This run uses the IHP SG13G2 PDK with a modified .lib file. The gates' delay, capacitance and power values were changed, so the results differ from those of the original IHP SG13G2. The other PDK files (.lef, .gds, wire RC) are unchanged.

--- src/rtl/fc_pkg.sv ---
// Shared definitions for the FC-layer result readout: default sizes, index-width helper, FSM states.
package fc_pkg;

  localparam int unsigned FC_W        = 8;
  localparam int unsigned FC_OUT_SIZE = 10;

  // Index width for n elements, never below one bit
  function automatic int unsigned idx_width(input int unsigned n);
    return (n <= 2) ? 1 : $clog2(n);
  endfunction

  typedef enum logic [1:0] {
    IDLE   = 2'd0,
    STREAM = 2'd1,
    DONE   = 2'd2
  } state_e;

endpackage

--- src/rtl/fc_output_reader_if.sv ---
// Valid/ready element stream carrying one signed result element and its index per beat.
interface fc_output_reader_if #(
  parameter int unsigned W     = 8,
  parameter int unsigned IDX_W = 4
) ();

  logic             m_valid;
  logic             m_ready;
  logic [W-1:0]     m_data;
  logic [IDX_W-1:0] m_index;
  logic             m_last;

  modport master (
    output m_valid,
    output m_data,
    output m_index,
    output m_last,
    input  m_ready
  );

  modport slave (
    input  m_valid,
    input  m_data,
    input  m_index,
    input  m_last,
    output m_ready
  );

endinterface

--- src/rtl/fc_argmax_tracker.sv ---
// Running argmax over a stream of signed elements; first beat always loads, later beats
// replace only on a strictly greater value so ties keep the lowest index.
module fc_argmax_tracker
  import fc_pkg::*;
#(
  parameter int unsigned W     = FC_W,
  parameter int unsigned IDX_W = idx_width(FC_OUT_SIZE)
) (
  input  logic             clk,
  input  logic             reset,
  input  logic             clear,
  input  logic             beat,
  input  logic [W-1:0]     data,
  input  logic [IDX_W-1:0] idx,
  output logic [W-1:0]     best_val,
  output logic [IDX_W-1:0] best_idx
);

  logic [W-1:0]     best_val_q, best_val_d;
  logic [IDX_W-1:0] best_idx_q, best_idx_d;
  logic             take_c;

  always_comb begin
    best_val_d = best_val_q;
    best_idx_d = best_idx_q;
    take_c     = (idx == '0) || ($signed(data) > $signed(best_val_q));
    if (clear) begin
      best_val_d = '0;
      best_idx_d = '0;
    end else if (beat && take_c) begin
      best_val_d = data;
      best_idx_d = idx;
    end
  end

  always_ff @(posedge clk) begin
    if (reset) begin
      best_val_q <= '0;
      best_idx_q <= '0;
    end else begin
      best_val_q <= best_val_d;
      best_idx_q <= best_idx_d;
    end
  end

  assign best_val = best_val_q;
  assign best_idx = best_idx_q;

endmodule

--- src/rtl/fc_output_reader.sv ---
// Captures the FC result vector on an armed producer done, streams it element by element
// and reports the argmax class once the final element has been accepted.
module fc_output_reader
  import fc_pkg::*;
#(
  parameter int unsigned OUT_SIZE = FC_OUT_SIZE,
  parameter int unsigned W        = FC_W,
  parameter int unsigned IDX_W    = idx_width(OUT_SIZE)
) (
  input  logic                  clk,
  input  logic                  reset,
  input  logic                  start,
  input  logic [W*OUT_SIZE-1:0] in_vector_flat,
  fc_output_reader_if.master    m,
  output logic [IDX_W-1:0]      class_idx,
  output logic [W-1:0]          class_val,
  output logic                  busy,
  output logic                  done
);

  localparam logic [IDX_W-1:0] LAST_IDX = IDX_W'(OUT_SIZE - 1);

  state_e           state_q, state_d;
  logic             armed_q, armed_d;
  logic [W-1:0]     elem_q [OUT_SIZE];
  logic [W-1:0]     elem_d [OUT_SIZE];
  logic [IDX_W-1:0] cnt_q, cnt_d;
  logic [IDX_W-1:0] cnt_nxt_c;
  logic             m_valid_q, m_valid_d;
  logic [W-1:0]     m_data_q, m_data_d;
  logic [IDX_W-1:0] m_index_q, m_index_d;
  logic             m_last_q, m_last_d;
  logic             busy_q, busy_d;
  logic             done_q, done_d;
  logic             beat_c;
  logic             clear_c;

  // Next state and registered stream payload; the payload always reflects elem[cnt]
  always_comb begin
    state_d   = state_q;
    armed_d   = armed_q | ~start;
    elem_d    = elem_q;
    cnt_d     = cnt_q;
    m_valid_d = m_valid_q;
    m_data_d  = m_data_q;
    m_index_d = m_index_q;
    m_last_d  = m_last_q;
    busy_d    = busy_q;
    done_d    = done_q;
    clear_c   = 1'b0;
    beat_c    = 1'b0;
    cnt_nxt_c = IDX_W'(cnt_q + IDX_W'(1));

    case (state_q)
      IDLE, DONE: begin
        if (start && armed_q) begin
          state_d   = STREAM;
          armed_d   = 1'b0;
          for (int j = 0; j < OUT_SIZE; j++) begin
            elem_d[j] = in_vector_flat[j*W +: W];
          end
          cnt_d     = '0;
          m_valid_d = 1'b1;
          m_data_d  = in_vector_flat[W-1:0];
          m_index_d = '0;
          m_last_d  = (LAST_IDX == '0);
          busy_d    = 1'b1;
          done_d    = 1'b0;
          clear_c   = 1'b1;
        end
      end

      STREAM: begin
        beat_c = m_valid_q & m.m_ready;
        if (beat_c) begin
          if (m_last_q) begin
            state_d   = DONE;
            m_valid_d = 1'b0;
            busy_d    = 1'b0;
            done_d    = 1'b1;
          end else begin
            cnt_d     = cnt_nxt_c;
            m_data_d  = elem_q[cnt_nxt_c];
            m_index_d = cnt_nxt_c;
            m_last_d  = (cnt_nxt_c == LAST_IDX);
          end
        end
      end

      default: state_d = IDLE;
    endcase
  end

  always_ff @(posedge clk) begin
    if (reset) begin
      state_q   <= IDLE;
      armed_q   <= 1'b0;
      for (int j = 0; j < OUT_SIZE; j++) begin
        elem_q[j] <= '0;
      end
      cnt_q     <= '0;
      m_valid_q <= 1'b0;
      m_data_q  <= '0;
      m_index_q <= '0;
      m_last_q  <= 1'b0;
      busy_q    <= 1'b0;
      done_q    <= 1'b0;
    end else begin
      state_q   <= state_d;
      armed_q   <= armed_d;
      elem_q    <= elem_d;
      cnt_q     <= cnt_d;
      m_valid_q <= m_valid_d;
      m_data_q  <= m_data_d;
      m_index_q <= m_index_d;
      m_last_q  <= m_last_d;
      busy_q    <= busy_d;
      done_q    <= done_d;
    end
  end

  // Tracker settles on the final best at the same edge done rises, then holds through DONE
  fc_argmax_tracker #(
    .W     (W),
    .IDX_W (IDX_W)
  ) u_argmax (
    .clk      (clk),
    .reset    (reset),
    .clear    (clear_c),
    .beat     (beat_c),
    .data     (m_data_q),
    .idx      (m_index_q),
    .best_val (class_val),
    .best_idx (class_idx)
  );

  assign m.m_valid = m_valid_q;
  assign m.m_data  = m_data_q;
  assign m.m_index = m_index_q;
  assign m.m_last  = m_last_q;
  assign busy      = busy_q;
  assign done      = done_q;

endmodule
--- src/flat_wrapper.sv ---
// flat-port wrapper written by rule: the top's interface ports become plain ports
module fc_output_reader_flat import fc_pkg::*;
#(
  parameter int unsigned OUT_SIZE = FC_OUT_SIZE,
  parameter int unsigned W        = FC_W,
  parameter int unsigned IDX_W    = idx_width(OUT_SIZE)
)
  (clk, reset, start, in_vector_flat, class_idx, class_val, busy, done, m_m_valid, m_m_data, m_m_index, m_m_last, m_m_ready);
  fc_output_reader_if #(.W(W), .IDX_W(IDX_W)) m_i ();
  input  logic clk;
  input  logic reset;
  input  logic start;
  input  logic [W*OUT_SIZE-1:0] in_vector_flat;
  output logic [IDX_W-1:0] class_idx;
  output logic [W-1:0] class_val;
  output logic busy;
  output logic done;
  output wire logic [$bits(m_i.m_valid)-1:0] m_m_valid;
  output wire logic [$bits(m_i.m_data)-1:0] m_m_data;
  output wire logic [$bits(m_i.m_index)-1:0] m_m_index;
  output wire logic [$bits(m_i.m_last)-1:0] m_m_last;
  input wire logic [$bits(m_i.m_ready)-1:0] m_m_ready;
  assign m_m_valid = m_i.m_valid;
  assign m_m_data = m_i.m_data;
  assign m_m_index = m_i.m_index;
  assign m_m_last = m_i.m_last;
  assign m_i.m_ready = m_m_ready;
  fc_output_reader #(.OUT_SIZE(OUT_SIZE), .W(W), .IDX_W(IDX_W)) u_core (.clk(clk), .reset(reset), .start(start), .in_vector_flat(in_vector_flat), .m(m_i), .class_idx(class_idx), .class_val(class_val), .busy(busy), .done(done));
endmodule
--- config.mk ---
export PLATFORM = ihp-sg13g2
export DESIGN_NAME = fc_output_reader_flat
export DESIGN_NICKNAME = d
export VERILOG_FILES = /design/src/rtl/fc_pkg.sv /design/src/rtl/fc_output_reader_if.sv /design/src/rtl/fc_argmax_tracker.sv /design/src/rtl/fc_output_reader.sv /design/src/flat_wrapper.sv
export SDC_FILE = /design/constraint.sdc
export NUM_CORES = 1
export LEC_CHECK = 0
export BUFFER_PORTS_ARGS = -buffer_cell sg13g2_buf_2
export CAP_MARGIN = 0
export CORE_ASPECT_RATIO = 1.4
export CORE_MARGIN = 20
export CORE_UTILIZATION = 37
export DETAILED_ROUTE_END_ITERATION = 6
export LIB_FILES = /design/modified/sg13g2_stdcell_typ_1p20V_25C.lib
export SETUP_SLACK_MARGIN = 0.2
export SYNTH_ARGS = -nofsm -noshare
export SYNTH_HDL_FRONTEND = slang
export SYNTH_SLANG_ARGS = --single-unit
--- constraint.sdc ---
create_clock -name clk -period 1.5 [get_ports clk]
set_input_delay 0.15 -clock clk [delete_from_list [all_inputs] [get_ports clk]]
set_output_delay 0.15 -clock clk [all_outputs]
set_load 0.1 [all_outputs]
--- ihp-sg13g2_excerpts/config.mk ---
# Excerpt of ihp-sg13g2/config.mk
# A value set with ?= is a default, which the design's own settings replace.
export DONT_USE_CELLS += \
sg13g2_lgcp_1 \
sg13g2_sighold \
sg13g2_slgcp_1 \
sg13g2_dfrbp_2
export IO_PLACER_V ?= Metal2
export IO_PLACER_H ?= Metal3
export MIN_ROUTING_LAYER    ?= Metal2
export MAX_ROUTING_LAYER    ?= Metal5
--- ihp-sg13g2_excerpts/tech.lef ---
# Excerpt of ihp-sg13g2/lef/sg13g2_tech.lef
LAYER Metal1
  TYPE ROUTING ;
  DIRECTION HORIZONTAL ;
  PITCH 0.42 ;
  WIDTH 0.16 ;
END Metal1
LAYER Metal2
  TYPE ROUTING ;
  DIRECTION VERTICAL ;
  PITCH 0.48 ;
  WIDTH 0.20 ;
END Metal2
LAYER Metal3
  TYPE ROUTING ;
  DIRECTION HORIZONTAL ;
  PITCH 0.42 ;
  WIDTH 0.20 ;
END Metal3
LAYER Metal4
  TYPE ROUTING ;
  DIRECTION VERTICAL ;
  PITCH 0.48 ;
  WIDTH 0.20 ;
END Metal4
LAYER Metal5
  TYPE ROUTING ;
  DIRECTION HORIZONTAL ;
  PITCH 0.42 ;
  WIDTH 0.20 ;
END Metal5
# Excerpt of ihp-sg13g2/lef/sg13g2_stdcell.lef
SITE CoreSite
  CLASS CORE ;
  SIZE 0.48 BY 3.78 ;
END CoreSite
--- ihp-sg13g2_excerpts/setRC.tcl ---
# Excerpt of ihp-sg13g2/setRC.tcl
# Resistance in kohm and capacitance in pF, per um of wire. Final timing uses extracted values instead.
set_layer_rc -layer Metal2 -resistance 2.53519E-03 -capacitance 1.69121E-04
set_layer_rc -layer Metal3 -resistance 1.54329E-03 -capacitance 1.82832E-04
set_layer_rc -layer Metal4 -resistance 6.31424E-04 -capacitance 1.66454E-04
set_layer_rc -layer Metal5 -resistance 6.84051E-04 -capacitance 8.57431E-05
set_wire_rc -signal -resistance 2.07259E-03 -capacitance 1.73072E-04
set_wire_rc -clock -resistance 2.48603E-03 -capacitance 1.44812E-04
--- ihp-sg13g2_excerpts/modified/cells.lib ---
/* modified .lib: these are not the original PDK's values */
/* Excerpt of the modified library that the flow read. Cells: for some kinds of gate, the type with
   the most instances after synthesis of run 1. Some cells of the worst setup path after synthesis
   of run 1 are included. Some of that path's arcs have their delay table, with only the index
   points near the path's slews and loads. Where several tables fit an arc's edges, the slowest sets
   its delay; tables that set no delay on this path are left out. Further tables are examples, with
   their first few index points only. Everything else is left out. */
/* /design/modified/sg13g2_stdcell_typ_1p20V_25C.lib (modified) */
library (sg13g2_stdcell_typ_1p20V_25C) {
  delay_model : table_lookup;
  capacitive_load_unit (1,pf);
  leakage_power_unit : "1pW";
  time_unit : "1ns";
  voltage_unit : "1V";
  input_threshold_pct_fall : 50;
  input_threshold_pct_rise : 50;
  nom_voltage : 1.2;
  output_threshold_pct_fall : 50;
  output_threshold_pct_rise : 50;
  slew_lower_threshold_pct_fall : 20;
  slew_lower_threshold_pct_rise : 20;
  slew_upper_threshold_pct_fall : 80;
  slew_upper_threshold_pct_rise : 80;
  power_lut_template (POWER_7x7ds1) {
    variable_1 : input_transition_time;
    variable_2 : total_output_net_capacitance;
  }
  lu_table_template (TIMING_DELAY_7x7ds1) {
    variable_1 : input_net_transition;
    variable_2 : total_output_net_capacitance;
  }
  power_lut_template (passive_POWER_7x1ds1) {
    variable_1 : input_transition_time;
  }
  cell (sg13g2_a21oi_1) {
    area : 9.072;
    cell_leakage_power : 49.2251;
    pin (Y) {
      direction : "output";
      function : "!((A1*A2)+B1)";
      max_capacitance : 0.3;
      internal_power () {
        related_pin : "B1";
        rise_power (POWER_7x7ds1) {
          index_1 ("0.0186, 0.0966, 0.174");
          index_2 ("0.001, 0.0234, 0.039");
          values ( \
            "0.00326307, 0.00391413, 0.00385407", \
            "0.00317658, 0.00355201, 0.0036219", \
            "0.00340066, 0.00344063, 0.00352721" \
          );
        }
      }
    }
    pin (A1) {
      direction : "input";
      capacitance : 0.00343587;
      rise_capacitance : 0.00340395;
      fall_capacitance : 0.00346779;
    }
    pin (A2) {
      direction : "input";
      capacitance : 0.00347642;
      rise_capacitance : 0.00352923;
      fall_capacitance : 0.0034236;
    }
    pin (B1) {
      direction : "input";
      capacitance : 0.00328125;
      rise_capacitance : 0.00336163;
      fall_capacitance : 0.00320088;
    }
  }
  cell (sg13g2_a221oi_1) {
    area : 14.5152;
    pin (Y) {
      direction : "output";
      function : "!((A1*A2)+(B1*B2)+C1)";
      max_capacitance : 0.3;
      timing () {
        related_pin : "B1";
        timing_sense : negative_unate;
        timing_type : combinational;
        when : "(A1 * !A2 * B2 * !C1)";
        cell_fall (TIMING_DELAY_7x7ds1) {
          index_1 ("0.0966, 0.174, 0.3294");
          index_2 ("0.001, 0.0234, 0.039");
          values ( \
            "0.110446, 0.2615, 0.354274", \
            "0.139153, 0.314915, 0.412489", \
            "0.179138, 0.400008, 0.51297" \
          );
        }
      }
    }
    pin (A1) {
      direction : "input";
      capacitance : 0.00338187;
      rise_capacitance : 0.00335302;
      fall_capacitance : 0.00341071;
    }
    pin (A2) {
      direction : "input";
      capacitance : 0.00342282;
      rise_capacitance : 0.00347787;
      fall_capacitance : 0.00336778;
    }
    pin (B1) {
      direction : "input";
      capacitance : 0.00333396;
      rise_capacitance : 0.00332448;
      fall_capacitance : 0.00334345;
    }
    pin (B2) {
      direction : "input";
      capacitance : 0.00344347;
      rise_capacitance : 0.00351718;
      fall_capacitance : 0.00336977;
    }
    pin (C1) {
      direction : "input";
      capacitance : 0.00325573;
      rise_capacitance : 0.00334404;
      fall_capacitance : 0.00316741;
    }
  }
  cell (sg13g2_and2_1) {
    area : 9.072;
    cell_leakage_power : 103.208;
    pin (X) {
      direction : "output";
      function : "(A*B)";
      max_capacitance : 0.3;
      timing () {
        related_pin : "A";
        timing_sense : positive_unate;
        timing_type : combinational;
        cell_rise (TIMING_DELAY_7x7ds1) {
          index_1 ("0.0186, 0.0966");
          index_2 ("0.001, 0.0234");
          values ( \
            "0.0669605, 0.136433", \
            "0.0994721, 0.169927" \
          );
        }
      }
    }
    pin (A) {
      direction : "input";
      capacitance : 0.00221203;
      rise_capacitance : 0.0022136;
      fall_capacitance : 0.00221044;
    }
    pin (B) {
      direction : "input";
      capacitance : 0.00220642;
      rise_capacitance : 0.00225286;
      fall_capacitance : 0.00215998;
    }
  }
  cell (sg13g2_buf_1) {
    area : 7.2576;
    cell_leakage_power : 50.7458;
    pin (X) {
      direction : "output";
      function : "A";
      max_capacitance : 0.3;
    }
    pin (A) {
      direction : "input";
      capacitance : 0.00217285;
      rise_capacitance : 0.00220102;
      fall_capacitance : 0.00214469;
    }
  }
  cell (sg13g2_buf_4) {
    area : 14.5152;
    pin (X) {
      direction : "output";
      function : "A";
      max_capacitance : 1.2;
      timing () {
        related_pin : "A";
        timing_sense : positive_unate;
        timing_type : combinational;
        cell_rise (TIMING_DELAY_7x7ds1) {
          index_1 ("0.0966, 0.174");
          index_2 ("0.001, 0.0936");
          values ( \
            "0.0923008, 0.15527", \
            "0.116497, 0.181494" \
          );
        }
      }
    }
    pin (A) {
      direction : "input";
      capacitance : 0.00355406;
      rise_capacitance : 0.00370483;
      fall_capacitance : 0.00340331;
    }
  }
  cell (sg13g2_dfrbpq_1) {
    area : 48.9888;
    cell_leakage_power : 193.996;
    pin (Q) {
      direction : "output";
      function : "IQ";
      max_capacitance : 0.3;
      timing () {
        related_pin : "CLK";
        timing_sense : non_unate;
        timing_type : rising_edge;
        cell_rise (TIMING_DELAY_7x7ds1) {
          index_1 ("0.0186, 0.0966");
          index_2 ("0.0648, 0.108, 0.18");
          values ( \
            "0.309803, 0.419781, 0.603024", \
            "0.344674, 0.454726, 0.638085" \
          );
        }
      }
    }
    pin (CLK) {
      direction : "input";
      capacitance : 0.00307434;
      rise_capacitance : 0.00329598;
      fall_capacitance : 0.00281577;
      internal_power () {
        rise_power (passive_POWER_7x1ds1) {
          index_1 ("0.0186, 0.0966");
          values ( \
            "0.020768, 0.0200417" \
          );
        }
      }
    }
    pin (D) {
      direction : "input";
      capacitance : 0.00157578;
      rise_capacitance : 0.00156458;
      fall_capacitance : 0.00158699;
    }
    pin (RESET_B) {
      direction : "input";
      capacitance : 0.00564619;
      rise_capacitance : 0.00565721;
      fall_capacitance : 0.005637;
    }
    ff (IQ,IQN) {
      clear : "RESET_B'";
      clocked_on : "CLK";
      next_state : "D";
    }
  }
  cell (sg13g2_inv_1) {
    area : 5.4432;
    cell_leakage_power : 42.2121;
    pin (Y) {
      direction : "output";
      function : "!(A)";
      max_capacitance : 0.3;
      timing () {
        related_pin : "A";
        timing_sense : negative_unate;
        timing_type : combinational;
        cell_rise (TIMING_DELAY_7x7ds1) {
          index_1 ("0.0186, 0.0966, 0.174");
          index_2 ("0.001, 0.0234");
          values ( \
            "0.0201534, 0.083199", \
            "0.0390367, 0.124831", \
            "0.0484701, 0.157809" \
          );
        }
      }
    }
    pin (A) {
      direction : "input";
      capacitance : 0.00272408;
      rise_capacitance : 0.00277324;
      fall_capacitance : 0.00267492;
    }
  }
  cell (sg13g2_mux2_1) {
    area : 18.144;
    cell_leakage_power : 96.0722;
    pin (X) {
      direction : "output";
      function : "(!S*A0)+(S*A1)";
      max_capacitance : 0.3;
      timing () {
        related_pin : "S";
        timing_sense : negative_unate;
        timing_type : combinational;
        when : "(A0 * !A1)";
        cell_fall (TIMING_DELAY_7x7ds1) {
          index_1 ("0.0186, 0.0966");
          index_2 ("0.001, 0.0234");
          values ( \
            "0.177417, 0.261996", \
            "0.22015, 0.304636" \
          );
        }
      }
    }
    pin (A0) {
      direction : "input";
      capacitance : 0.00250249;
      rise_capacitance : 0.00254071;
      fall_capacitance : 0.00246427;
    }
    pin (A1) {
      direction : "input";
      capacitance : 0.00259615;
      rise_capacitance : 0.00263421;
      fall_capacitance : 0.00255809;
    }
    pin (S) {
      direction : "input";
      capacitance : 0.00454528;
      rise_capacitance : 0.00458693;
      fall_capacitance : 0.00450363;
    }
  }
  cell (sg13g2_nand2_1) {
    area : 7.2576;
    cell_leakage_power : 62.5591;
    pin (Y) {
      direction : "output";
      function : "!(A*B)";
      max_capacitance : 0.3;
      internal_power () {
        related_pin : "B";
        rise_power (POWER_7x7ds1) {
          index_1 ("0.0186, 0.0966");
          index_2 ("0.001, 0.0234");
          values ( \
            "0.00299231, 0.00321864", \
            "0.0027583, 0.00300982" \
          );
        }
      }
    }
    pin (A) {
      direction : "input";
      capacitance : 0.00349198;
      rise_capacitance : 0.00354244;
      fall_capacitance : 0.00344151;
    }
    pin (B) {
      direction : "input";
      capacitance : 0.00360353;
      rise_capacitance : 0.0037462;
      fall_capacitance : 0.00346084;
    }
  }
  cell (sg13g2_nand3_1) {
    area : 9.072;
    pin (Y) {
      direction : "output";
      function : "!(A*B*C)";
      max_capacitance : 0.3;
      timing () {
        related_pin : "C";
        timing_sense : negative_unate;
        timing_type : combinational;
        cell_fall (TIMING_DELAY_7x7ds1) {
          index_1 ("0.0966, 0.174, 0.3294");
          index_2 ("0.001, 0.0234");
          values ( \
            "0.115221, 0.311031", \
            "0.138846, 0.347754", \
            "0.171316, 0.410646" \
          );
        }
      }
    }
    pin (A) {
      direction : "input";
      capacitance : 0.00348452;
      rise_capacitance : 0.00352805;
      fall_capacitance : 0.003441;
    }
    pin (B) {
      direction : "input";
      capacitance : 0.00364148;
      rise_capacitance : 0.00376904;
      fall_capacitance : 0.00351392;
    }
    pin (C) {
      direction : "input";
      capacitance : 0.0036048;
      rise_capacitance : 0.0037513;
      fall_capacitance : 0.00345829;
    }
  }
  cell (sg13g2_nor2_2) {
    area : 10.8864;
    pin (Y) {
      direction : "output";
      function : "!(A+B)";
      max_capacitance : 0.3;
      timing () {
        related_pin : "A";
        timing_sense : negative_unate;
        timing_type : combinational;
        cell_rise (TIMING_DELAY_7x7ds1) {
          index_1 ("0.0966, 0.174, 0.3294");
          index_2 ("0.001, 0.0234");
          values ( \
            "0.0784101, 0.171122", \
            "0.093238, 0.200913", \
            "0.110802, 0.248104" \
          );
        }
      }
    }
    pin (A) {
      direction : "input";
      capacitance : 0.00708005;
      rise_capacitance : 0.00702427;
      fall_capacitance : 0.00713583;
    }
    pin (B) {
      direction : "input";
      capacitance : 0.00683727;
      rise_capacitance : 0.00701637;
      fall_capacitance : 0.00665816;
    }
  }
  cell (sg13g2_nor3_1) {
    area : 9.072;
    cell_leakage_power : 42.7878;
    pin (Y) {
      direction : "output";
      function : "!(A+B+C)";
      max_capacitance : 0.3;
    }
    pin (A) {
      direction : "input";
      capacitance : 0.0036734;
      rise_capacitance : 0.00362356;
      fall_capacitance : 0.00372322;
    }
    pin (B) {
      direction : "input";
      capacitance : 0.00368716;
      rise_capacitance : 0.00367543;
      fall_capacitance : 0.00369889;
    }
    pin (C) {
      direction : "input";
      capacitance : 0.00353649;
      rise_capacitance : 0.00363094;
      fall_capacitance : 0.00344203;
    }
  }
  cell (sg13g2_o21ai_1) {
    area : 9.072;
    cell_leakage_power : 50.656;
    pin (Y) {
      direction : "output";
      function : "!((A1+A2)*B1)";
      max_capacitance : 0.3;
      timing () {
        related_pin : "A1";
        timing_sense : negative_unate;
        timing_type : combinational;
        cell_rise (TIMING_DELAY_7x7ds1) {
          index_1 ("0.0186, 0.0966, 0.174");
          index_2 ("0.001, 0.0234, 0.039");
          values ( \
            "0.0828835, 0.277297, 0.41042", \
            "0.118232, 0.31748, 0.450953", \
            "0.141216, 0.351869, 0.485831" \
          );
        }
      }
    }
    pin (A1) {
      direction : "input";
      capacitance : 0.0030344;
      rise_capacitance : 0.00311776;
      fall_capacitance : 0.00295103;
    }
    pin (A2) {
      direction : "input";
      capacitance : 0.00300654;
      rise_capacitance : 0.00317479;
      fall_capacitance : 0.00283829;
    }
    pin (B1) {
      direction : "input";
      capacitance : 0.00288867;
      rise_capacitance : 0.00296966;
      fall_capacitance : 0.00280768;
    }
  }
  cell (sg13g2_or2_1) {
    area : 9.072;
    cell_leakage_power : 40.2132;
    pin (X) {
      direction : "output";
      function : "(A+B)";
      max_capacitance : 0.3;
      timing () {
        related_pin : "A";
        timing_sense : positive_unate;
        timing_type : combinational;
        cell_rise (TIMING_DELAY_7x7ds1) {
          index_1 ("0.0186, 0.0966, 0.174");
          index_2 ("0.001, 0.0234");
          values ( \
            "0.054112, 0.117447", \
            "0.0897892, 0.153627", \
            "0.112797, 0.177469" \
          );
        }
      }
    }
    pin (A) {
      direction : "input";
      capacitance : 0.00229594;
      rise_capacitance : 0.00228715;
      fall_capacitance : 0.00230472;
    }
    pin (B) {
      direction : "input";
      capacitance : 0.00213632;
      rise_capacitance : 0.00218453;
      fall_capacitance : 0.0020881;
    }
  }
  cell (sg13g2_tiehi) {
    area : 7.2576;
    cell_leakage_power : 37.1623;
    pin (L_HI) {
      direction : "output";
      function : "1";
    }
  }
  cell (sg13g2_xnor2_1) {
    area : 14.5152;
    cell_leakage_power : 97.3835;
    pin (Y) {
      direction : "output";
      function : "!(A^B)";
      max_capacitance : 0.3;
      timing () {
        related_pin : "B";
        timing_sense : positive_unate;
        timing_type : combinational;
        when : "A";
        cell_rise (TIMING_DELAY_7x7ds1) {
          index_1 ("0.3294, 0.6408, 1.263");
          index_2 ("0.001, 0.0234");
          values ( \
            "0.176126, 0.259324", \
            "0.224839, 0.315809", \
            "0.288606, 0.39392" \
          );
        }
      }
    }
    pin (A) {
      direction : "input";
      capacitance : 0.00635262;
      rise_capacitance : 0.00639013;
      fall_capacitance : 0.00631512;
    }
    pin (B) {
      direction : "input";
      capacitance : 0.00574979;
      rise_capacitance : 0.00577386;
      fall_capacitance : 0.00572572;
    }
  }
}
(results with the modified .lib)
# Word level (Yosys, flattened, before mapping)
# Index checks and enable logic that the tools add are counted.
dict set report totals {
  in_bits 84
  word_cells 77
  ff_bits 110
  out_inout_bits 28
}
dict set report classes {
  bitwise 4
  n_mux 31
  eq_ne 7
  magnitude_cmp 2
  reduce_logical 13
  n_addsub 1
}
# op count
set op_table {}
lappend op_table {{8-bit two-way mux} 5}
lappend op_table {{8-bit binary-select mux with 4-bit select} 1}
lappend op_table {{8-bit one-hot mux with 2 select lines} 1}
lappend op_table {{1-bit two-way mux} 13}
lappend op_table {{4-bit two-way mux} 3}
lappend op_table {{8-bit > comparator} 1}
lappend op_table {{4-bit one-hot mux with 2 select lines} 1}
lappend op_table {{4-bit AND reduction} 2}
lappend op_table {{2-bit two-way mux} 3}
lappend op_table {{2-bit by 1-bit inequality test with 1-bit output, second input constant} 3}
lappend op_table {{1-bit one-hot mux with 2 select lines} 3}
lappend op_table {{3-bit AND reduction} 2}
lappend op_table {{5-bit greater-or-equal comparator, second input constant} 1}
lappend op_table {{4-bit inverter with 5-bit output} 1}
lappend op_table {{4-bit by 1-bit adder with 4-bit output, second input constant} 1}
lappend op_table {{4-bit equality test, second input constant} 1}
lappend op_table {{4-bit logical NOT} 1}
lappend op_table {{2-bit one-hot mux with 2 select lines} 1}
lappend op_table {{2-bit OR reduction} 2}
lappend op_table {{2-bit by 1-bit equality test with 1-bit output, second input constant} 1}
lappend op_table {{2-bit equality test, second input constant} 1}
lappend op_table {{1-bit logical AND} 2}
lappend op_table {{2-bit logical NOT} 1}
lappend op_table {{2-bit inequality test, second input constant} 1}
lappend op_table {{other kinds (6)} 6}

# Logic depth before layout (Yosys ltp)
# Gate-level depths: netlist of run 1.
dict set report depth {
  word_depth 8
  depth_mapped 8
  ltp_nobuf 6
}

# Cells and area by module
# Synthesis of run 1 repeated with hierarchy kept, for this count alone.
dict set report hier_totals {
  cells_unflattened 632
  area_unflattened_um2 10393.9
}
# mod area_each_um2 seq_area_each_um2 n_inst cells_each
set by_module_without_submodules {}
lappend by_module_without_submodules {fc_output_reader 8993.2 4800.9 1 546}
lappend by_module_without_submodules {fc_argmax_tracker 1400.7 587.9 1 86}

# Worst setup path after synthesis of run 1
# OpenSTA, ideal clock, no wires.
dict set report synth_path {
  path_type {reg-to-reg}
  from {reg u_core.m_data_q[5], in the netlist u_core.m.m_data[5]}
  to {reg u_core.u_argmax.best_val_q[5], in the netlist u_core.u_argmax.best_val[5]}
  required_time_ps 1385
  setup_slack_ps -274
  synth_period_minus_slack_ps 1774
  arrival_ps 1658
  setup_time_ps 115
  path_stages_with_launch 8
  cell_sequence {dfrbpq_1 > xnor2_1 > nand3_1 > nor4_1 > a221oi_1 > nor2_2 > buf_4 > mux2_1}
}
dict set report synth_via {
  elab_chain_len 3
}
# item line_no
set synth_lines {}
lappend synth_lines {{start, declared} fc_output_reader.sv:30} ;# logic [W-1:0] m_data_q, m_data_d;
lappend synth_lines {{start signal, assigned} fc_output_reader.sv:114} ;# m_data_q <= m_data_d;
lappend synth_lines {{8-bit > comparator} fc_argmax_tracker.sv:26} ;# take_c = (idx == '0) || ($signed(data) > $signed(best_val_q));
lappend synth_lines {{1-bit logical OR} fc_argmax_tracker.sv:26}
lappend synth_lines {{1-bit logical AND} fc_argmax_tracker.sv:30} ;# end else if (beat && take_c) begin
lappend synth_lines {{end signal, assigned} fc_argmax_tracker.sv:41} ;# best_val_q <= best_val_d;
lappend synth_lines {{end, declared} fc_argmax_tracker.sv:19} ;# logic [W-1:0] best_val_q, best_val_d;
# Parallel ways exist; a longest one is shown, timed or not.
# A chain may end at the register's enable or synchronous reset.

# Worst setup path in the final report of run 1
dict set report layout_path {
  from {reg u_core.cnt_q[0]}
  to {reg u_core.m_data_q[4], in the netlist u_core.m.m_data[4]}
}
dict set report layout_via {
  elab_chain_len 8
}
# item line_no
set layout_lines {}
lappend layout_lines {{start, declared} fc_output_reader.sv:27} ;# logic [IDX_W-1:0] cnt_q, cnt_d;
lappend layout_lines {{start signal, assigned} fc_output_reader.sv:112} ;# cnt_q <= cnt_d;
lappend layout_lines {{4-bit by 1-bit adder with 4-bit output} fc_output_reader.sv:52} ;# cnt_nxt_c = IDX_W'(cnt_q + IDX_W'(1));
lappend layout_lines {{4-bit inverter with 5-bit output (not written as such)} fc_output_reader.sv:83} ;# m_data_d = elem_q[cnt_nxt_c];
lappend layout_lines {{8-bit binary-select mux with 4-bit select} fc_output_reader.sv:83}
lappend layout_lines {{8-bit two-way mux (not written as such) (2 in series)} fc_output_reader.sv:83}
lappend layout_lines {{8-bit two-way mux} fc_output_reader.sv:76} ;# if (m_last_q) begin
lappend layout_lines {{8-bit two-way mux} fc_output_reader.sv:75} ;# if (beat_c) begin
lappend layout_lines {{8-bit one-hot mux with 2 select lines} fc_output_reader.sv:54} ;# case (state_q)
# No other way between the ends. The select of a mux whose other input is x is not followed.

# The excerpt's cells in the synthesized netlist of run 1
# lib_cell count total_area_um2
set synth_cell_usage {}
lappend synth_cell_usage {nand2_1 171 1241.0}
lappend synth_cell_usage {dfrbpq_1 110 5388.8}
lappend synth_cell_usage {a21oi_1 103 934.4}
lappend synth_cell_usage {buf_1 35 254.0}
lappend synth_cell_usage {mux2_1 21 381.0}
lappend synth_cell_usage {and2_1 18 163.3}
lappend synth_cell_usage {nor3_1 16 145.2}
lappend synth_cell_usage {o21ai_1 16 145.2}
lappend synth_cell_usage {inv_1 12 65.3}
lappend synth_cell_usage {nand3_1 5 45.4}
lappend synth_cell_usage {xnor2_1 4 58.1}
lappend synth_cell_usage {nor2_2 4 43.5}
lappend synth_cell_usage {a221oi_1 3 43.5}
lappend synth_cell_usage {buf_4 3 43.5}
lappend synth_cell_usage {or2_1 1 9.1}
lappend synth_cell_usage {tiehi 1 7.3}
lappend synth_cell_usage {{types not in the excerpt (19)} 93 1218.6}
lappend synth_cell_usage {total 616 10187.2}

# Worst setup path after synthesis of run 1, arc by arc
# OpenSTA, ideal clock, no wires.
dict set report synth_path_start {
  path_type {reg-to-reg}
  launch_clock_arrival_ns 0.0000
}
# lib_cell pins edges input_slew_ns fanout load_pF arc_delay_ns out_arrival_ns
set synth_arcs {}
lappend synth_arcs {dfrbpq_1 {CLK to Q} {rise to rise} 0.0000 6 0.1184 0.4380 0.4380}
lappend synth_arcs {xnor2_1 {B to Y} {rise to rise} 0.4455 1 0.0038 0.2049 0.6428}
lappend synth_arcs {nand3_1 {C to Y} {rise to fall} 0.1459 1 0.0037 0.1548 0.7976}
lappend synth_arcs {nor4_1 {A to Y} {fall to rise} 0.1040 1 0.0033 0.2132 1.0108}
lappend synth_arcs {a221oi_1 {B1 to Y} {rise to fall} 0.1587 1 0.0071 0.1803 1.1911}
lappend synth_arcs {nor2_2 {A to Y} {fall to rise} 0.1518 3 0.0129 0.1438 1.3349}
lappend synth_arcs {buf_4 {A to X} {rise to rise} 0.1042 10 0.0459 0.1253 1.4602}
lappend synth_arcs {mux2_1 {S to X} {rise to fall} 0.0525 1 0.0016 0.1982 1.6584}
dict set report synth_capture {
  arrival_ns 1.6584
  required_time_ns 1.3848
  setup_slack_ns -0.2736
}

(results with the modified .lib)
==> summary.md, run 1 <==
| Metric | Value |
|---|---|
| Status | complete, but fails checks |
| Failing checks | fanout limit |
| DP Cell Count | 867 |
| # clock sinks | 110 |
| DR pass1 iterations | 5 |
| Die width | 180 um |
| Grt ovf | 0 |
| Crit. End Element | flop |
| Synth top area cells | dfrbpq_1, nand2_1, a21oi_1, mux2_1, mux4_1 |
| Pwr Total | between 10000 and 15000 uW |
| Startpoint Class | flop |
| CP Class | reg -> reg |
| Post-Synthesis Cells | 616 |
| Final setup fails | 0 |
| Input/output buffers | around 110 |
| Metal4 usage | 0 |
| Fin Clk Skew | a little under 9 ps |
| Drt total wl | 23500 um |
| Top Usage Layer GRT | Metal2 |
| Hold Fails Final Rpt | 0 |
| H-Tree Depth | 4 |
| Most frequent CP cell | o21ai_1 |
| Peak VDD IR | 13.8 mV |
| Critical Path AT | ~1600 ps |
| Leading area contributor after synthesis | dfrbpq_1 |
| GR Metal2 Demand/Resource | 0.203 |
| Share of the synthesized area in the top cell type | 0.529 |
| Leak Pwr | 0.539 uW |
| Max_cap viols | 0 |
| Fmax | a little under 700 MHz |
| CTS root buf | buf_8 |
| WP buf/inv | 2 |
| Post-route insts no fill | about 940 |
| CP max stage delay | roughly 280 ps |
| Unrepaired setup endpoints after global routing | yes |
| Placer congestion estimate | ~0.52 |
| Metal2 WL | 13000 um |
| Critical path, cell by cell | buf_1 > buf_4 > and3_2 > a22oi_1 > o21ai_1 > nor3_2 > o21ai_1 > a21oi_2 |
| Distinct cells, synth | 35 |
| DR WL Metal3 | 9260 um |
| Synth Warn # | 1 |
| Minimum hold slack | 86.7 ps |
| Pwr dens | around 800 nW/um^2 |
| Fin crit share | 0.967 |
| Iter 0 DRT Violations | 381 |
| Vias | between 5000 and 6000 |
| Drt wl/cell | 25.0 um |
| Data required time of the worst path | approximately 1600 ps |
| GRT Total Usage | 0.0733 |
| Hold crit path type | in -> reg |
| CTS tree | built |
| Layout cell share with drive strength beyond 1 | 0.241 |
| Die H | ~240 um |
| Post-route DRC | 0 |
| Initial core utilization | 0.378 |
| Mapped Area | 10200 sq um |
| # rows | slightly above 50 |
| Max-fanout violation count | 1 |
| Pin count of the biggest net entering global routing | 17 |
| Tap Count | 0 |
| GRT Metal3 Usage | 0.103 |
| Synth top cells by count | nand2_1, dfrbpq_1, a21oi_1, buf_1, mux2_1 |
| DRT antenna net count | 0 |
| Tmin final | roughly 1500 ps |
| Initial antenna violation count | 0 |
| Boundary Pins | around 110 |
| Clk slew on worst S/H paths | 20 ps |
| Routed wl Metal4 | about 1300 um |
| Worst path slowest cell | o21ai_1 |
| HPWL after DPL | approximately 19000 um |
| CTS Buf Count | 17 |
| Vias per cell | about 5.5 |
| Count leader, synth | nand2_1 |
| Number of global-route vias before repair | roughly 5200 |
| Syn Area/Cell | approximately 17 sq um |
| Main flop type after synthesis | dfrbpq_1 |
| Final Max Tran Viols | 0 |
| Worst-Margin Slew | between 300 and 400 ps |
| First-pass GRT wire length | around 35000 um |
| Slew headroom | 0.860 |
| Skew-Pair Late Insertion Delay | between 200 and 250 ps |
| Max Root-Sink Buffers | 2 |
| Sequential-to-total area share from yosys stat | 0.529 |
| N_diodes | 0 |
| Area added between synthesis and finish | 34.2% |
| Yosys reg bits | 110 |
| Largest fanout on the critical path | 6 |
| Crit path max-delay family | compound AO/OA/AOI/OAI gates |
| Area of the core | 26900 sq um |
| Final Net Count | slightly above 1000 |
| Die area | approximately 43000 sq um |
kinds of logic (layout without fill, tap and decap cells):
logic type,count (synthesis),after routing,synth area share
xor+xnor,6,6,0.00855
buf+inv,59,272,0.0465
mux,30,30,0.0711
compound gates,143,143,0.133
simple gates,267,267,0.211
flops,110,110,0.529
other cells,1,110,0.000712
sequential cells by signal, summed over array words and instances, names as in the netlist, 2 cells and up:
register / cells
u_core.cnt_q: 4
u_core.elem_q: 80
u_core.m.m_data: 8
u_core.state_q: 2
u_core.u_argmax.best_idx: 4
u_core.u_argmax.best_val: 8
repair_timing:
action | in CTS | in global routing
pin swaps | 18 | 38
resized for setup | 18 | 42
hold buffers | 0 | 0
setup endpoints to repair | 21 | 61
setup buffers | 18 | 22
final timing paths:
kind | start | to | slack (ps) | cells after the start
max | u_core.cnt_q[0] | u_core.m.m_data[4] | 50 | 8
min | start | u_core.armed_q | 90 | 2
max reg2reg | u_core.cnt_q[0] | u_core.m.m_data[4] | 50 | 8
min reg2reg | u_core.done | u_core.done | 310 | 2
cell type report:
type	instances	area [sq um]
Fill cell	1610	13300
Sequential cell	110	5430
Multi-Input combinational cell	446	4480
Timing Repair Buffer	229	2030
Clock buffer	31	865
Tie cell	110	798
Inverter	12	65.3
metal layers:
| metal | vias to the layer above | part of all wire |
|---|---|---|
| Metal1 | 2705 | - |
| Metal2 | 2247 | 0.55 |
| Metal3 | 163 | 0.39 |
| Metal4 | 4 | 0.053 |
| Metal5 | - | 0.00026 |
where the power goes:
part | switching (uW) | internal [uW] | total [uW]
Combinational | 274 | 190 | 464
Sequential | 35.8 | 7690 | 7730
Clock | 878 | 1810 | 2690
Total | 1190 | 9690 | 10900
metrics by stage:
stage	setup TNS (ps)	area (sq um)	utilization	setup WS (ps)
2_1_floorplan	-373	11100	-	-37.4
3_3_place_gp	0	12200	0.453	86.8
3_5_place_dp	0	12200	0.453	44.8
4_1_cts	0	13300	0.494	87.7
5_1_grt	0	13700	0.508	8.47
6_report	0	13700	0.508	49.3
cell usage in the layout (no fill, tap or decap), types with 4 or more instances in the layout:
master and n:
nand2_1 168, buf_2 135, tiehi 110, buf_1 95, a21oi_1 94, dfrbpq_1 89
mux2_1 21, dfrbpq_2 21, a22oi_1 18, and2_1 17, o21ai_1 16, buf_16 16
nor3_1 14, nor2_1 12, inv_1 12, nand2b_1 10, a21oi_2 10, mux4_1 9
buf_4 8, nand2_2 6, nor2_2 6, nor4_2 6, buf_8 6, nand3_1 5
nor2b_1 5, nor2b_2 5, xnor2_1 4
Power figures use the tool's default switching activity.
==> run 2, diff against run 1 <==
--- a/config.mk
+++ b/config.mk
@@ -7,7 +7,7 @@
 export LEC_CHECK = 0
 export BUFFER_PORTS_ARGS = -buffer_cell sg13g2_buf_2
 export CAP_MARGIN = 0
-export CORE_ASPECT_RATIO = 1.4
+export CORE_ASPECT_RATIO = 0.6
 export CORE_MARGIN = 20
 export CORE_UTILIZATION = 37
 export DETAILED_ROUTE_END_ITERATION = 6
(results with the modified .lib)
==> run 2 against run 1 <==
The run still ends with fanout limit unresolved. Total power up 0.39%. Clock power up 1%. Sequential share of layout area down 0.30 points. Register-to-register slack about the same. Non-clock buffer count up 13. Final cell count up 1.5%. Count of clock-buffer cells in the layout up 1. Routed wire length up 1.7%. Critical path type unchanged. Largest cell class unchanged. Largest power group unchanged. Highest routed layer is now Metal4.
==> summary.md, run 2 (same netlist as run 1, synthesis figures left out) <==
| Metric | Value |
|---|---|
| Routed wl Metal4 | 591 um (-53%) |
| Drt wl/cell | 25.1 um (+0.24%) |
| Post-DP Area | 12300 sq um (+1.1%) |
| DRT antenna net count | 0 (unchanged) |
| Fin Clk Skew | 4.30 ps (-4.37 ps) |
| Final Max Tran Viols | 0 (unchanged) |
| Crit. End Element | flop |
| CTS root buf | buf_8 |
| Hold Fails Final Rpt | 0 (unchanged) |
| DR WL Metal3 | 11900 um (+29%) |
| Final Net Count | 1023 (+1.3%) |
| # clock sinks | 110 (unchanged) |
| Boundary Pins | 112 (unchanged) |
| Worst-Margin Slew | 279 ps (-70.8 ps) |
| Vias | 5084 (-0.68%) |
| Most frequent cells in the layout | nand2_1, buf_2, tiehi |
| Failing checks | fanout limit |
| Drt total wl | 23900 um (+1.7%) |
| Area added between synthesis and finish | 35.2% |
| Critical Path AT | 1580 ps (+20 ps) |
| Leak Pwr | 0.528 uW (-2.0%) |
| H-Tree Depth | 4 (unchanged) |
| HPWL after DPL | 19300 um (+4.0%) |
| Metal2 WL | 11400 um (-12%) |
| Peak VDD IR | 50.6 mV (+270%) |
| First-pass GRT wire length | 36200 um (+3.7%) |
| Post-route insts no fill | 952 (+1.5%) |
| FF-to-FF Start | u_core.u_argmax.best_val[6] |
| Setup crit start | u_core.u_argmax.best_val[6] |
| Fmax | 685 MHz (-0.58%) |
| Initial antenna violation count | 0 (unchanged) |
| Layout cell share with drive strength beyond 1 | 0.237 (-0.00354) |
| N_diodes | 0 (unchanged) |
| Crit path to | u_core.u_argmax.best_val[0] |
| Vias per cell | 5.34 (-2.1%) |
| Input/output buffers | 111 (unchanged) |
| Pwr dens | 793 nW/um^2 (-0.36%) |
| R2R Setup Slk | 40 ps (about the same) |
| Largest fanout on the critical path | 3 (-3) |
| Placer congestion estimate | 0.513 (-2.0%) |
| Setup TNS | 0 ps (unchanged) |
| CTS tree | built |
| Post-route DRC | 0 (unchanged) |
| Hold crit path type | in -> reg |
| Hold buffers post-CTS | 0 (unchanged) |
| GR Metal2 Demand/Resource | 0.160 (-0.0432) |
| Die width | 254 um (+41%) |
| Final instance area | 13800 sq um (+0.76%) |
| Max Root-Sink Buffers | 2 (unchanged) |
| Pin count of the biggest net entering global routing | 17 (unchanged) |
| Startpoint Class | flop |
| Fin crit share | 0.973 (+0.00566) |
| Metal4 usage | 0.00133 (+0.00133) |
| Worst R2R Path Depth | 7 (-1) |
| Hold path start | start |
| # rows | 33 (-35%) |
| Biggest register | u_core.elem_q |
| Max_cap viols | 0 (unchanged) |
| GRT Metal3 Usage | 0.137 (+0.0331) |
| CTS Buf Count | 17 (unchanged) |
| Pwr Total | 10900 uW (+0.39%) |
| Unrepaired setup endpoints after global routing | yes |
| Max-fanout violation count | 1 (unchanged) |
| Status | complete, but fails checks |
| Fillers | 1551 (-3.7%) |
| Grt ovf | 0 (unchanged) |
| Slew headroom | 0.889 (+0.0283) |
| Final setup fails | 0 (unchanged) |
| DP Cell Count | 876 (+1.0%) |
| Skew-Pair Late Insertion Delay | 230 ps (about the same) |
| DR pass1 iterations | 4 (-1) |
| Max FFs per register | 80 (unchanged) |
| Number of global-route vias before repair | 5498 (+5.0%) |
| Top Usage Layer GRT | Metal2 |
| Area of the multi-input gates | 4470 sq um (-0.32%) |
| Area of the core | 26600 sq um (-1.1%) |
| Iter 0 DRT Violations | 196 (-49%) |
| GRT Total Usage | 0.0739 (+0.000579) |
| Die H | 169 um (-29%) |
| Clk slew on worst S/H paths | 20 ps (about the same) |
| Tap Count | 0 (unchanged) |
| RR Endpoint | u_core.u_argmax.best_val[0] |
| Data required time of the worst path | 1620 ps (about the same) |
| Register area | 5430 sq um (unchanged) |
| Initial core utilization | 0.382 (+0.00402) |
| Tmin final | 1460 ps (+8.48 ps) |
| Commonest non-fill, non-tap cell in the layout | nand2_1 |
| CP Class | reg -> reg |
| Die area | 42800 sq um (+0.58%) |
==> run 2: how the worst min path moves through the flow <==
stage                     cells past startpoint             end
final                                         2  u_core.armed_q
after global routing                          2  u_core.armed_q
after CTS                                     2  u_core.armed_q
after detailed placement                      2     u_core.done
after global placement                        2     u_core.done
after floorplan                               1  u_core.armed_q
==> run 2: layer usage <==
layer   vias up  share of wire
Metal1     2737              -
Metal2     2258           0.48
Metal3       89           0.50
Metal4        0          0.025
Metal5        -              0
==> run 2: what timing repair did <==
item	CTS	global route
pin swaps	13	24
endpoints found under the hold margin	0	0
gates cloned	0	0
endpoints found under the setup margin	39	65
setup buffers	26	18
gates resized for setup	13	36
==> run 2: power by group <==
part | internal, uW | switching, uW | total (uW)
Combinational | 193 | 277 | 470
Clock | 1820 | 905 | 2730
Sequential | 7690 | 37.8 | 7730
==> run 2: critical path: stages (launching register included) <==
cell and delay [ps]:
dfrbpq_2 170, nor2b_2 100, nand2b_1 180, nor4_2 220, a221oi_1 190, nor2_2 170, buf_2 110, mux2_1 200
==> run 2: through the flow <==
stage	hold WS, ps	utilization	setup slack [ps]
floorplan	241	-	-37.4
global placement	305	0.463	21.2
detailed placement	305	0.463	-12.7
CTS	93.1	0.506	46.1
global route	90.1	0.517	-87.0
finish	97.4	0.517	40.8
==> run 2: cell type report <==
class / instances / share of cell area
Timing Repair Buffer: 242 / 0.155
Multi-Input combinational cell: 446 / 0.324
Clock buffer: 32 / 0.0634
Inverter: 12 / 0.00487
Tie cell: 110 / 0.0580
Sequential cell: 110 / 0.394
==> run 3, diff against run 2 <==
==> constraint.sdc (replaced) <==
create_clock -name clk -period 1.3 [get_ports clk]
set_input_delay 0.13 -clock clk [delete_from_list [all_inputs] [get_ports clk]]
set_output_delay 0.13 -clock clk [all_outputs]
set_load 0.1 [all_outputs]
(results with the modified .lib)
==> run 3 against run 2 <==
The flow finishes with violations (fanout limit, setup timing). Maximum frequency increased by 1.1%. Combinational power increased by 35%. Routed wire length increased by 4.1%. Sequential cell count unchanged. Critical path type unchanged.
==> summary.md, run 3 (same netlist as run 1, synthesis figures left out) <==
| Metric | Value |
|---|---|
| Die area | 42800 sq um (unchanged) |
| Pin count of the biggest net entering global routing | 17 (unchanged) |
| Max-fanout violation count | 1 (unchanged) |
| Fmax | 693 MHz (+1.1%) |
| Critical path, cell by cell | nand2b_2 > nor4_1 > buf_1 > o21ai_1 > a221oi_1 > nor2_2 > buf_2 > buf_2 > mux2_1 |
| Most frequent cells in the layout | buf_2, nand2_1, buf_1 |
| Area added between synthesis and finish | 44.5% |
| Tmin final | 1440 ps (-15.6 ps) |
| Critical Path AT | 1560 ps (-20 ps) |
| Hold Fails Final Rpt | 0 (unchanged) |
| Routed wl Metal4 | 549 um (-7.1%) |
| Pwr dens | 862 nW/um^2 (+8.7%) |
| Fin crit share | 1.11 (+0.138) |
| Place WS | -142 ps (-129 ps) |
| R2R Setup Slk | -140 ps (-180 ps) |
| Clk slew on worst S/H paths | 20 ps (about the same) |
| Hold crit path type | in -> reg |
| Metal2 WL | 12300 um (+8.5%) |
| CP Class | reg -> reg |
| Worst R2R Path Depth | 9 (+2) |
| Drt total wl | 24900 um (+4.1%) |
| Initial core utilization | 0.382 (unchanged) |
| # clock sinks | 110 (unchanged) |
| HPWL after DPL | 19900 um (+2.9%) |
| Peak VDD IR | 10.5 mV (-79%) |
| CTS Buf Count | 17 (unchanged) |
| Sequential share of power | 0.703 (-0.004) |
| Unrepaired setup endpoints after global routing | yes |
| Logic pwr share | 0.050 (+0.007) |
| Iter 0 DRT Violations | 210 (+7.1%) |
| Final Max Tran Viols | 0 (unchanged) |
| Fillers | 1497 (-3.5%) |
| Drt wl/cell | 25.3 um (+0.77%) |
| Input/output buffers | 111 (unchanged) |
| Number of global-route vias before repair | 5459 (-0.71%) |
| Max Root-Sink Buffers | 2 (unchanged) |
| Largest fanout on the critical path | 3 (unchanged) |
| Max_cap viols | 0 (unchanged) |
| Worst path slowest cell | nor4_1 |
| DR WL Metal3 | 12000 um (+0.36%) |
| GRT Total Usage | 0.0755 (+0.00159) |
| Die H | 169 um (unchanged) |
| Grt ovf | 0 (unchanged) |
| Skew-Pair Late Insertion Delay | 230 ps (about the same) |
| Hold path start | reset |
| Max FFs per register | 80 (unchanged) |
| Most frequent CP cell | buf_2 |
| Vias | 5103 (+0.37%) |
| DRT antenna net count | 0 (unchanged) |
| Net Sw Frac | 0.113 (+0.00159) |
| Worst-Margin Slew | 320 ps (+40.2 ps) |
| Area of the core | 26600 sq um (unchanged) |
| N_diodes | 0 (unchanged) |
| Boundary Pins | 112 (unchanged) |
| Setup crit start | u_core.state_q[1] |
| Final Net Count | 1054 (+3.0%) |
| Commonest non-fill, non-tap cell in the layout | buf_2 |
| Final setup fails | 13 (+13) |
| Leak Pwr | 0.500 uW (-5.3%) |
| RR Endpoint | u_core.u_argmax.best_val[2] |
| CTS root buf | buf_8 |
| Status | complete, but fails checks |
| Placer congestion estimate | 0.517 (+0.68%) |
| DR pass1 iterations | 4 (unchanged) |
| Part of the power in the clock network | 0.247 (-0.003) |
| Setup TNS | -1530 ps (-1530 ps) |
| Tap Count | 0 (unchanged) |
| DP Cell Count | 927 (+5.8%) |
| Post-route insts no fill | 983 (+3.3%) |
| Die width | 254 um (unchanged) |
| Switching power | 1440 uW (+18%) |
| H-Tree Depth | 4 (unchanged) |
| Biggest register | u_core.elem_q |
| Top sig layer | Metal4 |
| # rows | 33 (unchanged) |
| Data required time of the worst path | 1420 ps (-200 ps) |
| Vias per cell | 5.19 (-2.8%) |
| Final WS setup | -144 ps (-184 ps) |
| Post-route DRC | 0 (unchanged) |
| Hold path depth | 2 (unchanged) |
| Slew headroom | 0.873 (-0.0160) |
| Int Power | 11300 uW (+16%) |
| Pwr Total | 12700 uW (+16%) |
| Startpoint Class | flop |
| Crit. End Element | flop |
| Failing checks | fanout limit, setup timing |
| Fin Clk Skew | 3.98 ps (-0.322 ps) |
| Initial antenna violation count | 0 (unchanged) |
| FF-to-FF Start | u_core.state_q[1] |
| CP max stage delay | 220 ps (about the same) |
| Layout cell share with drive strength beyond 1 | 0.341 (+0.103) |
| CTS tree | built |
| Hold buffers post-CTS | 0 (unchanged) |
| First-pass GRT wire length | 36800 um (+1.8%) |
| Hold EP | u_core.m.m_data[4] |
-- run 3: changes by cell type in the layout (fill, tap and decap cells not counted), moves of 3 or more --
cell	delta
nand2_1	-51
nand2_2	+51
a21oi_1	-31
a21oi_2	+31
buf_8	+16
buf_1	+7
buf_4	+4
nor2_1	-3
nor2_2	+3
nor2b_1	-3
nor2b_2	+3
-- run 3: power by group through the flow --
stage | Clock, uW | Sequential (uW) | Combinational, uW
6_report | 3140 | 8910 | 633
3_3_place_gp | 0 | 8970 | 540
5_1_grt | 3300 | 8920 | 690
4_1_cts | 3180 | 8910 | 565
2_1_floorplan | 0 | 9010 | 274
3_5_place_dp | 0 | 8980 | 544
-- run 3: through the flow --
stage               hold WS, ps   util  cell area (sq um)
floorplan                   221      -              11100
global placement            286  0.483              12900
detailed placement          281  0.483              12900
CTS                        31.5  0.529              14100
global route               35.4  0.553              14700
finish                     40.8  0.553              14700
-- run 3: critical path, delay by kind of cell (launching register included) --
family          cells  cell delay (ps)
mux                 1              170
flops               1              170
simple gates        3              470
compound gates      2              250
buf+inv             3              270
-- run 3: cell type report --
| type | count | area, sq um | share of cell area |
|---|---|---|---|
| Clock buffer | 32 | 873 | 0.0593 |
| Inverter | 12 | 67.1 | 0.00456 |
| Multi-Input combinational cell | 446 | 4820 | 0.327 |
| Sequential cell | 110 | 5430 | 0.369 |
| Tie cell | 110 | 798 | 0.0542 |
| Timing Repair Buffer | 273 | 2740 | 0.186 |
-- run 3: what timing repair did --
item,CTS,global route
endpoints found under the setup margin,41,100
pin swaps,29,51
resized for setup,37,121
setup buffers,16,8
-- run 3: worst max path at each step --
stage	cells past startpoint	slack, ps	to
finish	9	-140	u_core.u_argmax.best_val[2]
global route	8	-220	u_core.u_argmax.best_idx[1]
CTS	9	-120	u_core.u_argmax.best_idx[3]
detailed placement	7	-140	u_core.u_argmax.best_val[2]
global placement	7	-130	u_core.u_argmax.best_val[0]
floorplan	7	-240	u_core.u_argmax.best_val[1]
-- run 3: per-layer routing --
metal   vias up  GRT usage
Metal5        -          0
Metal1     2796          -
Metal2     2225      0.169
Metal3       82      0.136
Metal4        0          0
